## config.mk

```make
export PLATFORM = asap7
export DESIGN_NAME = output_port_allocator
export DESIGN_NICKNAME = d
export VERILOG_FILES = /design/src/rtl/noc_pkg.sv /design/src/rtl/round_robin_arbiter.sv /design/src/rtl/output_port_allocator.sv
export SDC_FILE = /design/constraint.sdc
export NUM_CORES = 1
export LEC_CHECK = 0
export ABC_AREA = 1
export BUFFER_PORTS_ARGS = -buffer_cell BUFx4_ASAP7_75t_R
export CAP_MARGIN = 20
export CORE_MARGIN = 3
export CORE_UTILIZATION = 40
export CORNER = BC
export CTS_CLUSTER_DIAMETER = 8
export DETAILED_ROUTE_END_ITERATION = 16
export PLACE_DENSITY = 0.74
export RECOVER_POWER = 25
export SYNTH_ARGS = -nofsm -noshare
export SYNTH_HDL_FRONTEND = slang
export SYNTH_SLANG_ARGS = --single-unit
```

## constraint.sdc

```tcl
# times in ps, capacitances in fF
create_clock -name i_clk -period 505 [get_ports i_clk]
set_input_delay 101 -clock i_clk [delete_from_list [all_inputs] [get_ports i_clk]]
set_output_delay 101 -clock i_clk [all_outputs]
set_load 0.5 [all_outputs]
```

## src/rtl/noc_pkg.sv

```systemverilog
// ---------------------------------------------------------------------------
// noc_pkg
// Shared NoC definitions: flit type encodings (carried in the two MSBs of
// every flit), the allocator FSM state type, and small helpers for
// classifying flits.
// ---------------------------------------------------------------------------
package noc_pkg;

  typedef enum logic [1:0] {
    FLIT_BODY      = 2'b00,
    FLIT_TAIL      = 2'b01,
    FLIT_HEAD      = 2'b10,
    FLIT_HEAD_TAIL = 2'b11   // single-flit packet
  } flit_type_e;

  typedef enum logic {
    ST_IDLE   = 1'b0,
    ST_LOCKED = 1'b1
  } alloc_state_e;

  localparam int unsigned FLIT_TYPE_W = 2;
  localparam int unsigned PKT_CNT_W   = 16;

  // Callers pass the type field, i.e. flit[FLIT_WIDTH-1 -: FLIT_TYPE_W].
  function automatic flit_type_e flit_type(input logic [FLIT_TYPE_W-1:0] type_bits);
    return flit_type_e'(type_bits);
  endfunction

  function automatic logic is_head(input flit_type_e t);
    return (t == FLIT_HEAD) || (t == FLIT_HEAD_TAIL);
  endfunction

  function automatic logic is_tail(input flit_type_e t);
    return (t == FLIT_TAIL) || (t == FLIT_HEAD_TAIL);
  endfunction

endpackage

```

## src/rtl/round_robin_arbiter.sv

```systemverilog
// ---------------------------------------------------------------------------
// round_robin_arbiter
// Purely combinational round-robin pick: scans requests starting at
// i_priority and wrapping at N-1, grants the first one found.
// Ports:
//   i_requests  [N-1:0]      request vector
//   i_priority  [IDX_W-1:0]  index scanned first (must be < N)
//   o_grant     [N-1:0]      one-hot grant (zero when no request)
//   o_grant_idx [IDX_W-1:0]  index of the granted request
//   o_grant_vld              any request granted
// ---------------------------------------------------------------------------
module round_robin_arbiter #(
  parameter int N     = 5,
  parameter int IDX_W = (N > 1) ? $clog2(N) : 1
) (
  input  logic [N-1:0]     i_requests,
  input  logic [IDX_W-1:0] i_priority,
  output logic [N-1:0]     o_grant,
  output logic [IDX_W-1:0] o_grant_idx,
  output logic             o_grant_vld
);

  logic [IDX_W:0]   w_sum;
  logic [IDX_W-1:0] w_idx;

  always_comb begin
    o_grant     = '0;
    o_grant_idx = '0;
    o_grant_vld = 1'b0;
    w_sum       = '0;
    w_idx       = '0;
    for (int i = 0; i < N; i++) begin
      // One extra bit so prio + offset never overflows before the wrap.
      w_sum = {1'b0, i_priority} + (IDX_W+1)'(i);
      if (w_sum >= (IDX_W+1)'(N)) w_sum = w_sum - (IDX_W+1)'(N);
      w_idx = w_sum[IDX_W-1:0];
      if (!o_grant_vld && i_requests[w_idx]) begin
        o_grant_vld    = 1'b1;
        o_grant[w_idx] = 1'b1;
        o_grant_idx    = w_idx;
      end
    end
  end

endmodule

```

## src/rtl/output_port_allocator.sv

```systemverilog
// ---------------------------------------------------------------------------
// output_port_allocator
// Wormhole output-port allocator for one router output. While IDLE, inputs
// presenting a HEAD/HEAD_TAIL compete round-robin; a HEAD locks the port to
// its input until that input's TAIL passes, so packets never interleave.
// The output is a single registered stage with full throughput.
// Ports:
//   i_clk, i_rst_n      clock, async active-low reset
//   i_valid/i_flit      per-input flit offer (type in flit MSBs)
//   o_ready             per-input accept
//   o_valid/o_flit      registered output flit
//   i_ready             downstream accept
//   o_pkt_count         packets passed (only with NOC_ALLOC_STATS_EN)
// Build option: `define NOC_ALLOC_STATS_EN adds the 16-bit packet counter.
// ---------------------------------------------------------------------------
module output_port_allocator
  import noc_pkg::*;
#(
  parameter int NUM_INPUTS = 5,
  parameter int FLIT_WIDTH = 32
) (
  input  logic                                 i_clk,
  input  logic                                 i_rst_n,
  input  logic [NUM_INPUTS-1:0]                i_valid,
  input  logic [NUM_INPUTS-1:0][FLIT_WIDTH-1:0] i_flit,
  output logic [NUM_INPUTS-1:0]                o_ready,
  output logic                                 o_valid,
  output logic [FLIT_WIDTH-1:0]                o_flit,
  input  logic                                 i_ready
`ifdef NOC_ALLOC_STATS_EN
  ,output logic [PKT_CNT_W-1:0]                o_pkt_count
`endif
);

  localparam int IDX_W = (NUM_INPUTS > 1) ? $clog2(NUM_INPUTS) : 1;
  localparam logic [IDX_W-1:0] LAST_IDX = IDX_W'(NUM_INPUTS-1);

  function automatic logic [IDX_W-1:0] next_idx(input logic [IDX_W-1:0] idx);
    return (idx == LAST_IDX) ? '0 : idx + 1'b1;
  endfunction

  alloc_state_e            r_state, w_state_nxt;
  logic [IDX_W-1:0]        r_owner, w_owner_nxt;
  logic [IDX_W-1:0]        r_prio,  w_prio_nxt;
  logic                    r_valid;
  logic [FLIT_WIDTH-1:0]   r_flit;

  logic [NUM_INPUTS-1:0]   w_head_req;
  logic [NUM_INPUTS-1:0]   w_grant;
  logic [IDX_W-1:0]        w_grant_idx;
  logic                    w_grant_vld;
  logic                    w_can_accept;
  logic [IDX_W-1:0]        w_sel_idx;
  logic [FLIT_WIDTH-1:0]   w_sel_flit;
  flit_type_e              w_sel_type;
  logic                    w_xfer;

  // Only packet starts compete; BODY/TAIL on a non-owner simply wait.
  for (genvar k = 0; k < NUM_INPUTS; k++) begin : g_req
    assign w_head_req[k] = i_valid[k] &&
                           is_head(flit_type(i_flit[k][FLIT_WIDTH-1 -: FLIT_TYPE_W]));
  end

  round_robin_arbiter #(.N(NUM_INPUTS), .IDX_W(IDX_W)) u_arb (
    .i_requests  (w_head_req),
    .i_priority  (r_prio),
    .o_grant     (w_grant),
    .o_grant_idx (w_grant_idx),
    .o_grant_vld (w_grant_vld)
  );

  // Output register can take a flit if empty or draining this cycle.
  assign w_can_accept = !r_valid || i_ready;

  always_comb begin
    o_ready = '0;
    if (r_state == ST_IDLE) begin
      if (w_grant_vld && w_can_accept) o_ready = w_grant;
    end else begin
      o_ready[r_owner] = w_can_accept;
    end
  end

  // At most one o_ready bit is set, so the selected input is the transfer.
  assign w_sel_idx  = (r_state == ST_IDLE) ? w_grant_idx : r_owner;
  assign w_sel_flit = i_flit[w_sel_idx];
  assign w_sel_type = flit_type(w_sel_flit[FLIT_WIDTH-1 -: FLIT_TYPE_W]);
  assign w_xfer     = |(i_valid & o_ready);

  always_comb begin
    w_state_nxt = r_state;
    w_owner_nxt = r_owner;
    w_prio_nxt  = r_prio;
    if (w_xfer) begin
      case (r_state)
        ST_IDLE: begin
          if (w_sel_type == FLIT_HEAD) begin
            w_state_nxt = ST_LOCKED;
            w_owner_nxt = w_grant_idx;
          end else if (w_sel_type == FLIT_HEAD_TAIL) begin
            w_prio_nxt = next_idx(w_grant_idx);
          end
        end
        ST_LOCKED: begin
          if (w_sel_type == FLIT_TAIL) begin
            w_state_nxt = ST_IDLE;
            w_prio_nxt  = next_idx(r_owner);
          end
        end
        default: ;
      endcase
    end
  end

  always_ff @(posedge i_clk or negedge i_rst_n) begin
    if (!i_rst_n) begin
      r_state <= ST_IDLE;
      r_owner <= '0;
      r_prio  <= '0;
    end else begin
      r_state <= w_state_nxt;
      r_owner <= w_owner_nxt;
      r_prio  <= w_prio_nxt;
    end
  end

  always_ff @(posedge i_clk or negedge i_rst_n) begin
    if (!i_rst_n) begin
      r_valid <= 1'b0;
      r_flit  <= '0;
    end else if (w_xfer) begin
      r_valid <= 1'b1;
      r_flit  <= w_sel_flit;
    end else if (i_ready) begin
      r_valid <= 1'b0;
    end
  end

  assign o_valid = r_valid;
  assign o_flit  = r_flit;

`ifdef NOC_ALLOC_STATS_EN
  logic [PKT_CNT_W-1:0] r_pkt_count;

  always_ff @(posedge i_clk or negedge i_rst_n) begin
    if (!i_rst_n)                         r_pkt_count <= '0;
    else if (w_xfer && is_tail(w_sel_type)) r_pkt_count <= r_pkt_count + 1'b1;
  end

  assign o_pkt_count = r_pkt_count;
`endif

endmodule

```

## asap7_excerpts/config.mk

```make
# Some lines of asap7/config.mk
# The design's config.mk overrides what is set with ?=.
export DONT_USE_CELLS          = *x1p*_ASAP7* *xp*_ASAP7*
export DONT_USE_CELLS          += SDF* ICG*
export PLACE_DENSITY ?= 0.60
export MIN_ROUTING_LAYER       ?= M2
export MIN_CLK_ROUTING_LAYER   ?= M4
export MAX_ROUTING_LAYER       ?= M7
```

## asap7_excerpts/tech.lef

```lef
# Some lines of asap7/lef/asap7_tech_1x_201209.lef
LAYER M2
  TYPE ROUTING ;
  DIRECTION HORIZONTAL ;
  WIDTH 0.018 ;
  PITCH 0.045 0.036 ;
END M2
LAYER M3
  TYPE ROUTING ;
  DIRECTION VERTICAL ;
  PITCH 0.036 ;
  WIDTH 0.018 ;
END M3
LAYER M4
  TYPE ROUTING ;
  DIRECTION HORIZONTAL ;
  PITCH 0.048 ;
  WIDTH 0.024 ;
END M4
LAYER M5
  TYPE ROUTING ;
  DIRECTION VERTICAL ;
  PITCH 0.048 ;
  WIDTH 0.024 ;
END M5
LAYER M6
  TYPE ROUTING ;
  DIRECTION HORIZONTAL ;
  PITCH 0.064 ;
  WIDTH 0.032 ;
END M6
LAYER M7
  TYPE ROUTING ;
  DIRECTION VERTICAL ;
  PITCH 0.064 ;
  WIDTH 0.032 ;
  TYPE ROUTING ;
  DIRECTION VERTICAL ;
END M7
# Some lines of asap7/lef/asap7sc7p5t_28_R_1x_220121a.lef
SITE asap7sc7p5t
  CLASS CORE ;
  SIZE 0.054 BY 0.270 ;
END asap7sc7p5t
```

## asap7_excerpts/setRC.tcl

```tcl
# Some lines of asap7/setRC.tcl
# Resistance in kohm and capacitance in fF, per um of wire. Final timing uses extracted values instead.
set_layer_rc -layer M2 -resistance 4.62311E-02 -capacitance 1.84542E-01
set_layer_rc -layer M3 -resistance 3.63251E-02 -capacitance 1.53955E-01
set_layer_rc -layer M4 -resistance 2.03083E-02 -capacitance 1.89434E-01
set_layer_rc -layer M5 -resistance 1.93005E-02 -capacitance 1.71593E-01
set_layer_rc -layer M6 -resistance 1.18619E-02 -capacitance 1.76146E-01
set_layer_rc -layer M7 -resistance 1.25311E-02 -capacitance 1.47030E-01
set_wire_rc -signal -resistance 3.23151E-02 -capacitance 1.73323E-01
set_wire_rc -clock -resistance 5.13971E-02 -capacitance 1.44549E-01
```

## asap7_excerpts/cells.lib

```liberty
/* Excerpt of the cell library that the flow read, with its values unchanged. Cells: for some kinds
   of gate, the type with the most instances after synthesis (run 1). It also covers part of the
   worst setup path after synthesis (run 1). Some of that path's arcs have their delay table, with
   only the index points near the path's slews and loads. Units and nominal conditions, the same in
   each file, are given once. Everything else is left out. */
/* asap7/lib/NLDM/asap7sc7p5t_INVBUF_RVT_FF_nldm_220122.lib.gz */
library (asap7sc7p5t_INVBUF_RVT_FF_nldm_211120) {
  delay_model : table_lookup;
  capacitive_load_unit (1,ff);
  leakage_power_unit : "1pW";
  time_unit : "1ps";
  voltage_unit : "1V";
  nom_temperature : 0;
  nom_voltage : 0.77;
  operating_conditions (PVT_0P77V_0C) {
    process : 1;
    temperature : 0;
    voltage : 0.77;
  }
  lu_table_template (delay_template_7x7_x1) {
    variable_1 : input_net_transition;
    variable_2 : total_output_net_capacitance;
  }
  cell (BUFx2_ASAP7_75t_R) {
    area : 0.0729;
    pin (Y) {
      direction : output;
      function : "A";
      max_capacitance : 92.16;
      timing () {
        related_pin : "A";
        timing_sense : positive_unate;
        timing_type : combinational;
        cell_rise (delay_template_7x7_x1) {
          index_1 ("10, 20, 40, 80, 160");
          index_2 ("5.76, 11.52, 23.04");
          values ( \
            "20.7855, 28.5441, 43.7948", \
            "23.4934, 31.2509, 46.5124", \
            "27.2907, 35.1222, 50.3904", \
            "32.3042, 40.0777, 55.4388", \
            "38.8072, 46.5747, 61.8341" \
          );
        }
      }
    }
    pin (A) {
      direction : input;
      capacitance : 0.577042;
      rise_capacitance : 0.577042;
      fall_capacitance : 0.576706;
    }
  }
  cell (INVx1_ASAP7_75t_R) {
    area : 0.04374;
    leakage_power () {
      value : 32.6162;
    }
    pin (Y) {
      direction : output;
      function : "!A";
      max_capacitance : 46.08;
    }
    pin (A) {
      direction : input;
      capacitance : 0.683716;
      rise_capacitance : 0.683678;
      fall_capacitance : 0.683716;
    }
  }
}
/* asap7/lib/NLDM/asap7sc7p5t_OA_RVT_FF_nldm_211120.lib.gz */
library (asap7sc7p5t_OA_RVT_FF_nldm_211120) {
  lu_table_template (delay_template_7x7_x1) {
    variable_1 : input_net_transition;
    variable_2 : total_output_net_capacitance;
  }
  cell (OA21x2_ASAP7_75t_R) {
    area : 0.10206;
    leakage_power () {
      value : 118.393;
    }
    pin (Y) {
      direction : output;
      function : "(A1 * B) + (A2 * B)";
      max_capacitance : 92.16;
    }
    pin (A1) {
      direction : input;
      capacitance : 0.618357;
      rise_capacitance : 0.61012;
      fall_capacitance : 0.618357;
    }
    pin (A2) {
      direction : input;
      capacitance : 0.64849;
      rise_capacitance : 0.64849;
      fall_capacitance : 0.648421;
    }
    pin (B) {
      direction : input;
      capacitance : 0.636321;
      rise_capacitance : 0.636321;
      fall_capacitance : 0.629252;
    }
  }
  cell (OAI21x1_ASAP7_75t_R) {
    area : 0.11664;
    pin (Y) {
      direction : output;
      function : "(!A1 * !A2) + (!B)";
      max_capacitance : 46.08;
      timing () {
        related_pin : "A2";
        timing_sense : negative_unate;
        timing_type : combinational;
        cell_fall (delay_template_7x7_x1) {
          index_1 ("5, 10");
          index_2 ("0.72, 1.44, 2.88");
          values ( \
            "6.1407, 7.62529, 10.5357", \
            "7.03989, 8.62288, 11.5487" \
          );
        }
      }
    }
    pin (A1) {
      direction : input;
      capacitance : 1.23921;
      rise_capacitance : 1.23921;
      fall_capacitance : 1.22492;
    }
    pin (A2) {
      direction : input;
      capacitance : 1.07892;
      rise_capacitance : 1.07761;
      fall_capacitance : 1.07892;
    }
    pin (B) {
      direction : input;
      capacitance : 1.37889;
      rise_capacitance : 1.37827;
      fall_capacitance : 1.37889;
    }
  }
}
/* asap7/lib/NLDM/asap7sc7p5t_SIMPLE_RVT_FF_nldm_211120.lib.gz */
library (asap7sc7p5t_SIMPLE_RVT_FF_nldm_250407) {
  lu_table_template (delay_template_7x7) {
    variable_1 : input_net_transition;
    variable_2 : total_output_net_capacitance;
  }
  cell (AND2x2_ASAP7_75t_R) {
    area : 0.08748;
    pin (Y) {
      direction : output;
      function : "(A * B)";
      max_capacitance : 92.16;
      timing () {
        related_pin : "A";
        timing_sense : positive_unate;
        timing_type : combinational;
        cell_rise (delay_template_7x7) {
          index_1 ("5, 10, 20");
          index_2 ("1.44, 2.88, 5.76");
          values ( \
            "14.6598, 17.17, 21.5001", \
            "15.6383, 18.1461, 22.4705", \
            "17.3846, 19.9057, 24.2429" \
          );
        }
      }
    }
    pin (A) {
      direction : input;
      capacitance : 0.565527;
      rise_capacitance : 0.565527;
      fall_capacitance : 0.554236;
    }
    pin (B) {
      direction : input;
      capacitance : 0.577011;
      rise_capacitance : 0.576139;
      fall_capacitance : 0.577011;
    }
  }
  cell (NAND2x1_ASAP7_75t_R) {
    area : 0.08748;
    cell_leakage_power : 73.0228;
    leakage_power () {
      value : 73.0228;
    }
    pin (Y) {
      direction : output;
      function : "(!A) + (!B)";
      max_capacitance : 46.08;
    }
    pin (A) {
      direction : input;
      capacitance : 1.07898;
      rise_capacitance : 1.07898;
      fall_capacitance : 1.04531;
    }
    pin (B) {
      direction : input;
      capacitance : 1.08055;
      rise_capacitance : 1.07894;
      fall_capacitance : 1.08055;
    }
  }
  cell (NAND2x2_ASAP7_75t_R) {
    area : 0.1458;
    pin (Y) {
      direction : output;
      function : "(!A) + (!B)";
      max_capacitance : 92.16;
      timing () {
        related_pin : "A";
        timing_sense : negative_unate;
        timing_type : combinational;
        cell_rise (delay_template_7x7) {
          index_1 ("20, 40");
          index_2 ("5.76, 11.52");
          values ( \
            "18.7669, 26.515", \
            "24.8643, 33.517" \
          );
        }
      }
    }
    pin (A) {
      direction : input;
      capacitance : 2.09909;
      rise_capacitance : 2.09909;
      fall_capacitance : 2.03619;
    }
    pin (B) {
      direction : input;
      capacitance : 2.22176;
      rise_capacitance : 2.21795;
      fall_capacitance : 2.22176;
    }
  }
  cell (NOR2x1_ASAP7_75t_R) {
    area : 0.08748;
    cell_leakage_power : 45.8729;
    leakage_power () {
      value : 45.8729;
    }
    pin (Y) {
      direction : output;
      function : "(!A * !B)";
      max_capacitance : 46.08;
      timing () {
        related_pin : "B";
        timing_sense : negative_unate;
        timing_type : combinational;
        cell_fall (delay_template_7x7) {
          index_1 ("10, 20");
          index_2 ("0.72, 1.44, 2.88");
          values ( \
            "7.09374, 9.07232, 12.5792", \
            "8.81029, 11.4265, 15.6103" \
          );
        }
      }
    }
    pin (A) {
      direction : input;
      capacitance : 1.08944;
      rise_capacitance : 1.05275;
      fall_capacitance : 1.08944;
    }
    pin (B) {
      direction : input;
      capacitance : 1.10419;
      rise_capacitance : 1.10419;
      fall_capacitance : 1.10223;
    }
  }
}
```

* Use of the excerpt's cells after synthesis (run 1)
** Instances and area
- OA21x2 :: count 118, area 12.043 um2
- INVx1 :: count 86, area 3.762 um2
- NOR2x1 :: count 74, area 6.474 um2
- OAI21x1 :: count 69, area 8.048 um2
- NAND2x1 :: count 43, area 3.762 um2
- AND2x2 :: count 39, area 3.412 um2
- BUFx2 :: count 32, area 2.333 um2
- NAND2x2 :: count 12, area 1.750 um2
- types not in the excerpt (23) :: count 181, area 32.718 um2
- all cells :: count 654, area 74.300 um2

* Worst setup path after synthesis (run 1), arc by arc
Ideal clock, no wire load.
** Launch
- Path type :: input to register
- Arrival at the input port :: 101.0 ps
** Arcs
- AND2x2 :: timing arc A -> Y, transitions rise -> rise, input slew 0.0 ps, load capacitance 4.36 fF, arc delay 18.4 ps
- INVx1 :: timing arc A -> Y, transitions rise -> fall, input slew 16.9 ps, load capacitance 2.31 fF, arc delay 11.9 ps
- NOR2x1 :: timing arc A -> Y, transitions fall -> rise, input slew 15.1 ps, load capacitance 1.10 fF, arc delay 10.1 ps
- NOR2x1 :: timing arc B -> Y, transitions rise -> fall, input slew 14.7 ps, load capacitance 1.09 fF, arc delay 9.1 ps
- AOI21x1 :: timing arc A2 -> Y, transitions fall -> rise, input slew 11.3 ps, load capacitance 2.06 fF, arc delay 12.6 ps
- OAI21x1 :: timing arc B -> Y, transitions rise -> fall, input slew 17.8 ps, load capacitance 3.13 fF, arc delay 15.1 ps
- NAND2x2 :: timing arc A -> Y, transitions fall -> rise, input slew 20.2 ps, load capacitance 6.20 fF, arc delay 19.4 ps
- NOR2x2 :: timing arc B -> Y, transitions rise -> fall, input slew 25.6 ps, load capacitance 3.40 fF, arc delay 13.2 ps
- NAND2x1 :: timing arc B -> Y, transitions fall -> rise, input slew 20.0 ps, load capacitance 1.38 fF, arc delay 12.6 ps
- OAI21x1 :: timing arc B -> Y, transitions rise -> fall, input slew 18.6 ps, load capacitance 2.42 fF, arc delay 13.7 ps
- NAND2x1 :: timing arc B -> Y, transitions fall -> rise, input slew 17.6 ps, load capacitance 2.23 fF, arc delay 14.5 ps
- NOR2x2 :: timing arc B -> Y, transitions rise -> fall, input slew 19.7 ps, load capacitance 5.16 fF, arc delay 14.8 ps
- OAI21x1 :: timing arc A2 -> Y, transitions fall -> rise, input slew 18.9 ps, load capacitance 10.16 fF, arc delay 35.1 ps
- BUFx2 :: timing arc A -> Y, transitions rise -> rise, input slew 68.9 ps, load capacitance 6.40 fF, arc delay 31.8 ps
- BUFx2 :: timing arc A -> Y, transitions rise -> rise, input slew 23.1 ps, load capacitance 6.48 fF, arc delay 25.1 ps
- OA21x2 :: timing arc A2 -> Y, transitions rise -> rise, input slew 22.3 ps, load capacitance 1.08 fF, arc delay 19.1 ps
- OAI21x1 :: timing arc A2 -> Y, transitions rise -> fall, input slew 7.9 ps, load capacitance 1.33 fF, arc delay 8.0 ps
- AOI22x1 :: timing arc A2 -> Y, transitions fall -> rise, input slew 18.0 ps, load capacitance 0.62 fF, arc delay 11.5 ps
** End of the path
- Arrival :: 396.9 ps
- Data required time :: 489.6 ps
- Setup slack :: 92.8 ps

==> metrics.md, run 1 <==
| Metric | Value |
|---|---|
| Tightest Hold Check Type | flop to flop |
| Crit path kind | flop to output port |
| Highest clock rate | 2124 MHz |
| Antenna diodes | 0 |
| Max-slew violations | 0 |
| CP Launch Type | flop |
| Netlist cell types | 31 |
| Final WL | 2627 microns |
| Fin nets | between 1000 and 1500 |
| All-layer global routing usage | roughly 8.0% |
| Crit path max fanout | 9 |
| Worst Max-Slew Pin Slew | approximately 150 ps |
| Yosys reg bits | 40 |
| Largest net degree at the start of global routing | slightly below 50 |
| Grt ovf | 0 |
| DRT Pass-1 Iters | 4 |
| GP Congestion | roughly 0.58 |
| Count of final setup violators | 0 |
| Global-route wire length before repair | 3800 microns |
| Input/output buffers | 205 |
| CP required | a little over 400 ps |
| Final min period | around 470 ps |
| FF-to-FF End | o_flit[21] |
| Worst r2r src | r_prio[1] |
| R2r setup slk | 67 ps |
| Post-DRT Antenna Nets | 0 |
| Fraction of layout cells with a size suffix above 1 | around 48% |
| CTS clock-pin slew for the worst setup and hold paths | around 20 ps |
| TritonCTS clock tree | done |
| CTS hold repair buffers | 0 |
| Synthesis-to-finish area growth | 34.85% |
| Initial DRC count | 69 |
| Initial Utilization | around two fifths |
| Share of the synthesized area in the top cell type | 20.41% |
| CP arrival | ~370 ps |
| Drt wl/cell | roughly 2.7 microns |
| Largest area contributor in the netlist | DFFASRHQNx1 |
| Synthesized area per cell | 0.1136 sq um |
| Sink Count | 40 |
| Capture point of the worst path | o_ready[1] |
| Die extent in y | between 15 and 20 microns |
| CTS Buffer Depth | 2 |
| # rows | 49 |
| Max Cap Viol | 0 |
| Reg2reg path depth | 18 |
| Core Region | between 150 and 200 sq um |
| RSZ-0062 raised after global routing | false |
| Hpwl dp | 2229 microns |
| DR DRC count | 0 |
| Setup TNS | 0 ps |
| Status | complete, no violations |
| Worst rel slew slack | ~53% |
| Skew final | 2.224 ps |
| Die area | slightly below 400 sq um |
| Die width | approximately 20 microns |
| Post-synthesis cell count | 654 |
| Synthesized cell area | between 70 and 80 sq um |
| Cts bufs inserted | 5 |
| I/O Pins | 206 |
| Synth warnings | 1 |
| CP Capture Type | output port |
| Vias post-DR | just under 7000 |
| CP Launch Point | r_prio[0] |
| H-tree depth | 2 |
| Area contributors post-synth | DFFASRHQNx1, OA21x2, OAI21x1, NOR2x1, AOI22x1 |
| Fin crit share | between 90 and 100% |
| Worst-Skew Late Latency | between 40 and 50 ps |
| Seq/Total Area, Yosys | 20.41% |
| CTS Root Buffer Type | BUFx4 |
| Fin. Hold Viols | 0 |
| Post_cts resized | 0 |
| Vias per inst | between 6 and 7 |
| Vias in the first global route | just over 6000 |
| Post-CTS Setup Inserts | 0 |
==> cell families after synthesis <==
family                 count (synthesis)  synth area share, %
other                                  1              0.05887
AO/OA/AOI/OAI                        263                39.89
flip-flops                            40                20.41
buffers and inverters                129                9.341
AND/OR/NAND/NOR                      216                29.22
XOR/XNOR                               5                1.079
==> critical path: stages, from the launching register on <==
cell and delay (ps):
DFFASRHQNx1 45, BUFx6f 18, XNOR2x2 39, NOR2x2 18, NAND2x1 10, AOI21x1 17, INVx2 12, NAND2x2 16
NOR2x2 16, NAND3x1 18, INVx2 12, NAND2x1 15, NAND2x1 12, NOR2x2 16, AND3x1 25, OR2x2 16
BUFx4 16
==> flip-flops by register name, indices dropped and copies added (netlist names) <==
name and cells:
r_prio 3, r_state 1, o_flit 32, o_valid 1, r_owner 3
==> layout by cell type, fill, tap and decap left out, drive strengths merged <==
master and n:
AND2 39, AND3 13, AND4 2, AO21 14, AO22 1, AOI21 26, AOI211 1, AOI22 30
AOI221 1, BUF 231, DFFASRHQN 40, INV 95, NAND2 55, NAND3 17, NOR2 83, NOR3 4
OA21 118, OA211 1, OAI21 69, OAI22 2, OR2 2, OR5 1, TIEHI 40, XNOR2 1
XOR2 4
==> through the flow <==
step / hold slack [ps] / instance area (sq um) / utilization, % / std cells / setup slack (ps)
final: 39.52 / 100.2 / 55.87 / 988 / 34.10
after global placement: 39.20 / 98.76 / 55.08 / 975 / 45.97
after floorplan: 38.31 / 76.01 / - / 693 / 92.77
after CTS: 39.61 / 99.67 / 55.58 / 983 / 9.439
after global routing: 40.32 / 100.2 / 55.87 / 988 / 19.43
after detailed placement: 39.29 / 98.76 / 55.08 / 975 / 43.33
==> layout make-up <==
class | instances | area [sq um]
sequential | 40 | 15.16
inverter | 93 | 4.199
fill | 985 | 79.13
multi-input combinational | 484 | 52.21
clock buffer | 6 | 0.7436
timing repair buffer | 225 | 23.11
tap | 98 | 2.858
clock inverter | 2 | 0.1604
tie | 40 | 1.750
==> metal layers <==
layer	share of wire (%)	routed length [microns]	vias up	global-route usage, %
M1	-	-	2602	-
M7	0	0	-	0
M4	14	363	122	4.637
M2	35	912	3575	16.02
M6	0	0	0	0
M3	42	1102	447	14.32
M5	9.5	249	0	4.510
==> worst min path at each step <==
stage / from / end / cells after the start / slack [ps]
2_1_floorplan: o_flit[0] / o_flit[0] / 1 / 38
3_3_place_gp: o_flit[2] / o_flit[2] / 1 / 39
3_5_place_dp: o_flit[24] / o_flit[24] / 1 / 39
4_1_cts: o_flit[1] / o_flit[1] / 1 / 40
5_1_grt: o_flit[24] / o_flit[24] / 1 / 40
6_report: o_flit[24] / o_flit[24] / 1 / 40
==> cells in the mapped netlist <==
| master | number |
|---|---|
| AOI22x1 | 30 |
| NAND2x1 | 43 |
| INVx2 | 5 |
| OR5x1 | 1 |
| NOR2x1 | 74 |
| AO22x1 | 1 |
| BUFx2 | 32 |
| OA211x2 | 1 |
| AND2x2 | 39 |
| BUFx4f | 2 |
| AOI211x1 | 1 |
| OAI21x1 | 69 |
| NAND3x1 | 17 |
| OAI22x1 | 2 |
| BUFx3 | 2 |
| OA21x2 | 118 |
| XNOR2x2 | 1 |
| AOI221x1 | 1 |
| NOR3x1 | 4 |
| TIEHIx1 | 1 |
| DFFASRHQNx1 | 40 |
| AND3x1 | 13 |
| AO21x1 | 14 |
| AND4x1 | 2 |
| INVx3 | 2 |
| OR2x2 | 2 |
| XOR2x2 | 4 |
| NOR2x2 | 9 |
| INVx1 | 86 |
| NAND2x2 | 12 |
| AOI21x1 | 26 |
Power of run 1 is not shown: default switching activity piles up to over one toggle a cycle in this logic, so the estimate is an artifact.
==> run 2: changes to the inputs <==
--- a/config.mk
+++ b/config.mk
@@ -8,12 +8,14 @@
 export ABC_AREA = 1
 export BUFFER_PORTS_ARGS = -buffer_cell BUFx4_ASAP7_75t_R
 export CAP_MARGIN = 20
+export CELL_PAD_IN_SITES_DETAIL_PLACEMENT = 1
+export CELL_PAD_IN_SITES_GLOBAL_PLACEMENT = 1
 export CORE_MARGIN = 3
-export CORE_UTILIZATION = 40
+export CORE_UTILIZATION = 39
 export CORNER = BC
 export CTS_CLUSTER_DIAMETER = 8
 export DETAILED_ROUTE_END_ITERATION = 16
-export PLACE_DENSITY = 0.74
+export PLACE_DENSITY = 0.9
 export RECOVER_POWER = 25
 export SYNTH_ARGS = -nofsm -noshare
 export SYNTH_HDL_FRONTEND = slang
==> metrics.md, run 2 (synthesis gave the netlist of run 1 again) <==
| Metric | Value |
|---|---|
| Die area | 392.1 sq um (+1.8%) |
| DR DRC count | 0 (unchanged) |
| Tightest Hold Check Type | flop to flop |
| Global-route wire length before repair | 3972 microns (+4.5%) |
| Count of final setup violators | 0 (unchanged) |
| DRT Pass-1 Iters | 3 (-1) |
| Most frequent cells in the layout | BUFx4, OA21x2, INVx1 |
| Skew final | 2.991 ps (+0.7669 ps) |
| Vias post-DR | 6826 (+1.2%) |
| Initial Utilization | 39.97% (-1.5 points) |
| # rows | 50 (+2.0%) |
| Highest clock rate | 2100 MHz (-1.1%) |
| Reg2reg path depth | 20 (+2) |
| Crit path max fanout | 9 (unchanged) |
| Crit path kind | flop to output port |
| Final min period | 476.2 ps (+5.349 ps) |
| Final worst slack | 28.75 ps (-5.348 ps) |
| Worst r2r src | r_prio[0] |
| Grt ovf | 0 (unchanged) |
| Synthesis-to-finish area growth | 34.46% |
| Drt wl/cell | 2.771 microns (+4.2%) |
| CTS clock-pin slew for the worst setup and hold paths | 19 ps (about the same) |
| Final WL | 2738 microns (+4.2%) |
| I/O Pins | 206 (unchanged) |
| Post-DRT Antenna Nets | 0 (unchanged) |
| Worst Hold Depth | 1 (unchanged) |
| Core Region | 185.9 sq um (+3.7%) |
| Fin crit share | 94.31% (+1.1 points) |
| TritonCTS clock tree | done |
| Largest register FFs | 32 (unchanged) |
| R2r setup slk | 31 ps (-37 ps) |
| Die width | 19.80 microns (+0.89%) |
| Vias per inst | 6.909 (+1.2%) |
| Max-slew violations | 0 (unchanged) |
| Worst rel slew slack | 47.59% (-5.8 points) |
| Status | complete, no violations |
| Vias in the first global route | 6502 (+6.8%) |
| Post_cts resized | 0 (unchanged) |
| Hpwl dp | 2332 microns (+4.6%) |
| All-layer global routing usage | 8.250% (+0.25 points) |
| Hold_sp | o_flit[18] |
| Input/output buffers | 205 (unchanged) |
| CP Capture Type | output port |
| CTS Buffer Depth | 2 (unchanged) |
| H-tree depth | 2 (unchanged) |
| Cts bufs inserted | 5 (unchanged) |
| Antenna diodes | 0 (unchanged) |
| Pre-CTS setup slack | 26.08 ps (-17.25 ps) |
| CTS Root Buffer Type | BUFx4 |
| RSZ-0062 raised after global routing | false |
| Max Cap Viol | 0 (unchanged) |
| Setup TNS | 0 ps (unchanged) |
| CP arrival | 375 ps (+5 ps) |
| Worst Max-Slew Pin Slew | 167.7 ps (+18.47 ps) |
| FF-to-FF End | r_prio[2] |
| GP Congestion | 0.5730 (-1.7%) |
| CP required | 404 ps (about the same) |
| Commonest non-fill, non-tap cell in the layout | BUFx4 |
| Largest net degree at the start of global routing | 61 (+24%) |
| Fraction of layout cells with a size suffix above 1 | 47.86% (-0.12 points) |
| Die extent in y | 19.80 microns (+0.89%) |
| Fin nets | 1056 (-0.095%) |
| CP Launch Type | flop |
| Hold EP | o_flit[18] |
| Worst-Skew Late Latency | 44 ps (about the same) |
| Initial DRC count | 133 (+93%) |
| Fin. Hold Viols | 0 (unchanged) |
| Sink Count | 40 (unchanged) |
## run 2: cell count changes in the layout (fill, tap and decap cells not counted), sizes merged
| cell | change |
|---|---|
| INV | -2 |
## run 2: layer usage
metal	global-route usage (%)	wire length (microns)	vias to the layer above
M1	-	-	2599
M2	16.69	946	3670
M3	15.41	1197	429
M4	3.547	327	126
M5	4.896	266	2
M6	0	0	0
M7	0	0	-
## run 2: final cells by class
| type | count | area (sq um) |
|---|---|---|
| Multi-Input combinational cell | 484 | 52.21 |
| Fill cell | 1444 | 85.99 |
| Timing Repair Buffer | 224 | 22.85 |
| Tie cell | 40 | 1.750 |
| Sequential cell | 40 | 15.16 |
| Tap cell | 100 | 2.916 |
| Clock buffer | 7 | 0.8165 |
| Inverter | 93 | 4.199 |
## run 2: metrics by stage
step | util, % | hold slack [ps] | cells | area [sq um]
2_1_floorplan | - | 38.31 | 693 | 76.01
3_3_place_gp | 52.94 | 39.19 | 975 | 98.42
3_5_place_dp | 52.94 | 39.31 | 975 | 98.42
4_1_cts | 53.38 | 39.77 | 982 | 99.23
5_1_grt | 53.74 | 40.64 | 988 | 99.90
6_report | 53.74 | 39.47 | 988 | 99.90
## run 2: timing repair
action / in CTS / in global routing
hold buffers: 0 / 0
endpoints found under the setup margin: 0 / 8
hold endpoints to repair: 0 / 0
setup buffers: 0 / 6
## run 2: worst max-delay path by stage
stage	to	start	slack, ps	cells past startpoint
after floorplan	o_flit[3]	i_valid[2]	93	18
after global placement	r_prio[0]	i_flit[159]	36	20
after detailed placement	r_state	i_flit[159]	26	20
after CTS	o_ready[1]	r_prio[0]	4	15
after global routing	o_ready[1]	r_prio[0]	17	16
final	o_ready[1]	r_prio[0]	29	16
## run 2: critical path, cell delays in order (launching register included)
cell and delay (ps):
DFFASRHQNx1 44, BUFx6f 18, XNOR2x2 40, NOR2x2 18, NAND2x1 10, AOI21x1 18
INVx2 13, NAND2x2 17, NOR2x2 16, NAND3x1 18, INVx2 12, NAND2x1 15
NAND2x1 12, NOR2x2 16, AND3x1 24, OR2x2 16, BUFx4 16
Power of run 2 is left out for the same reason.
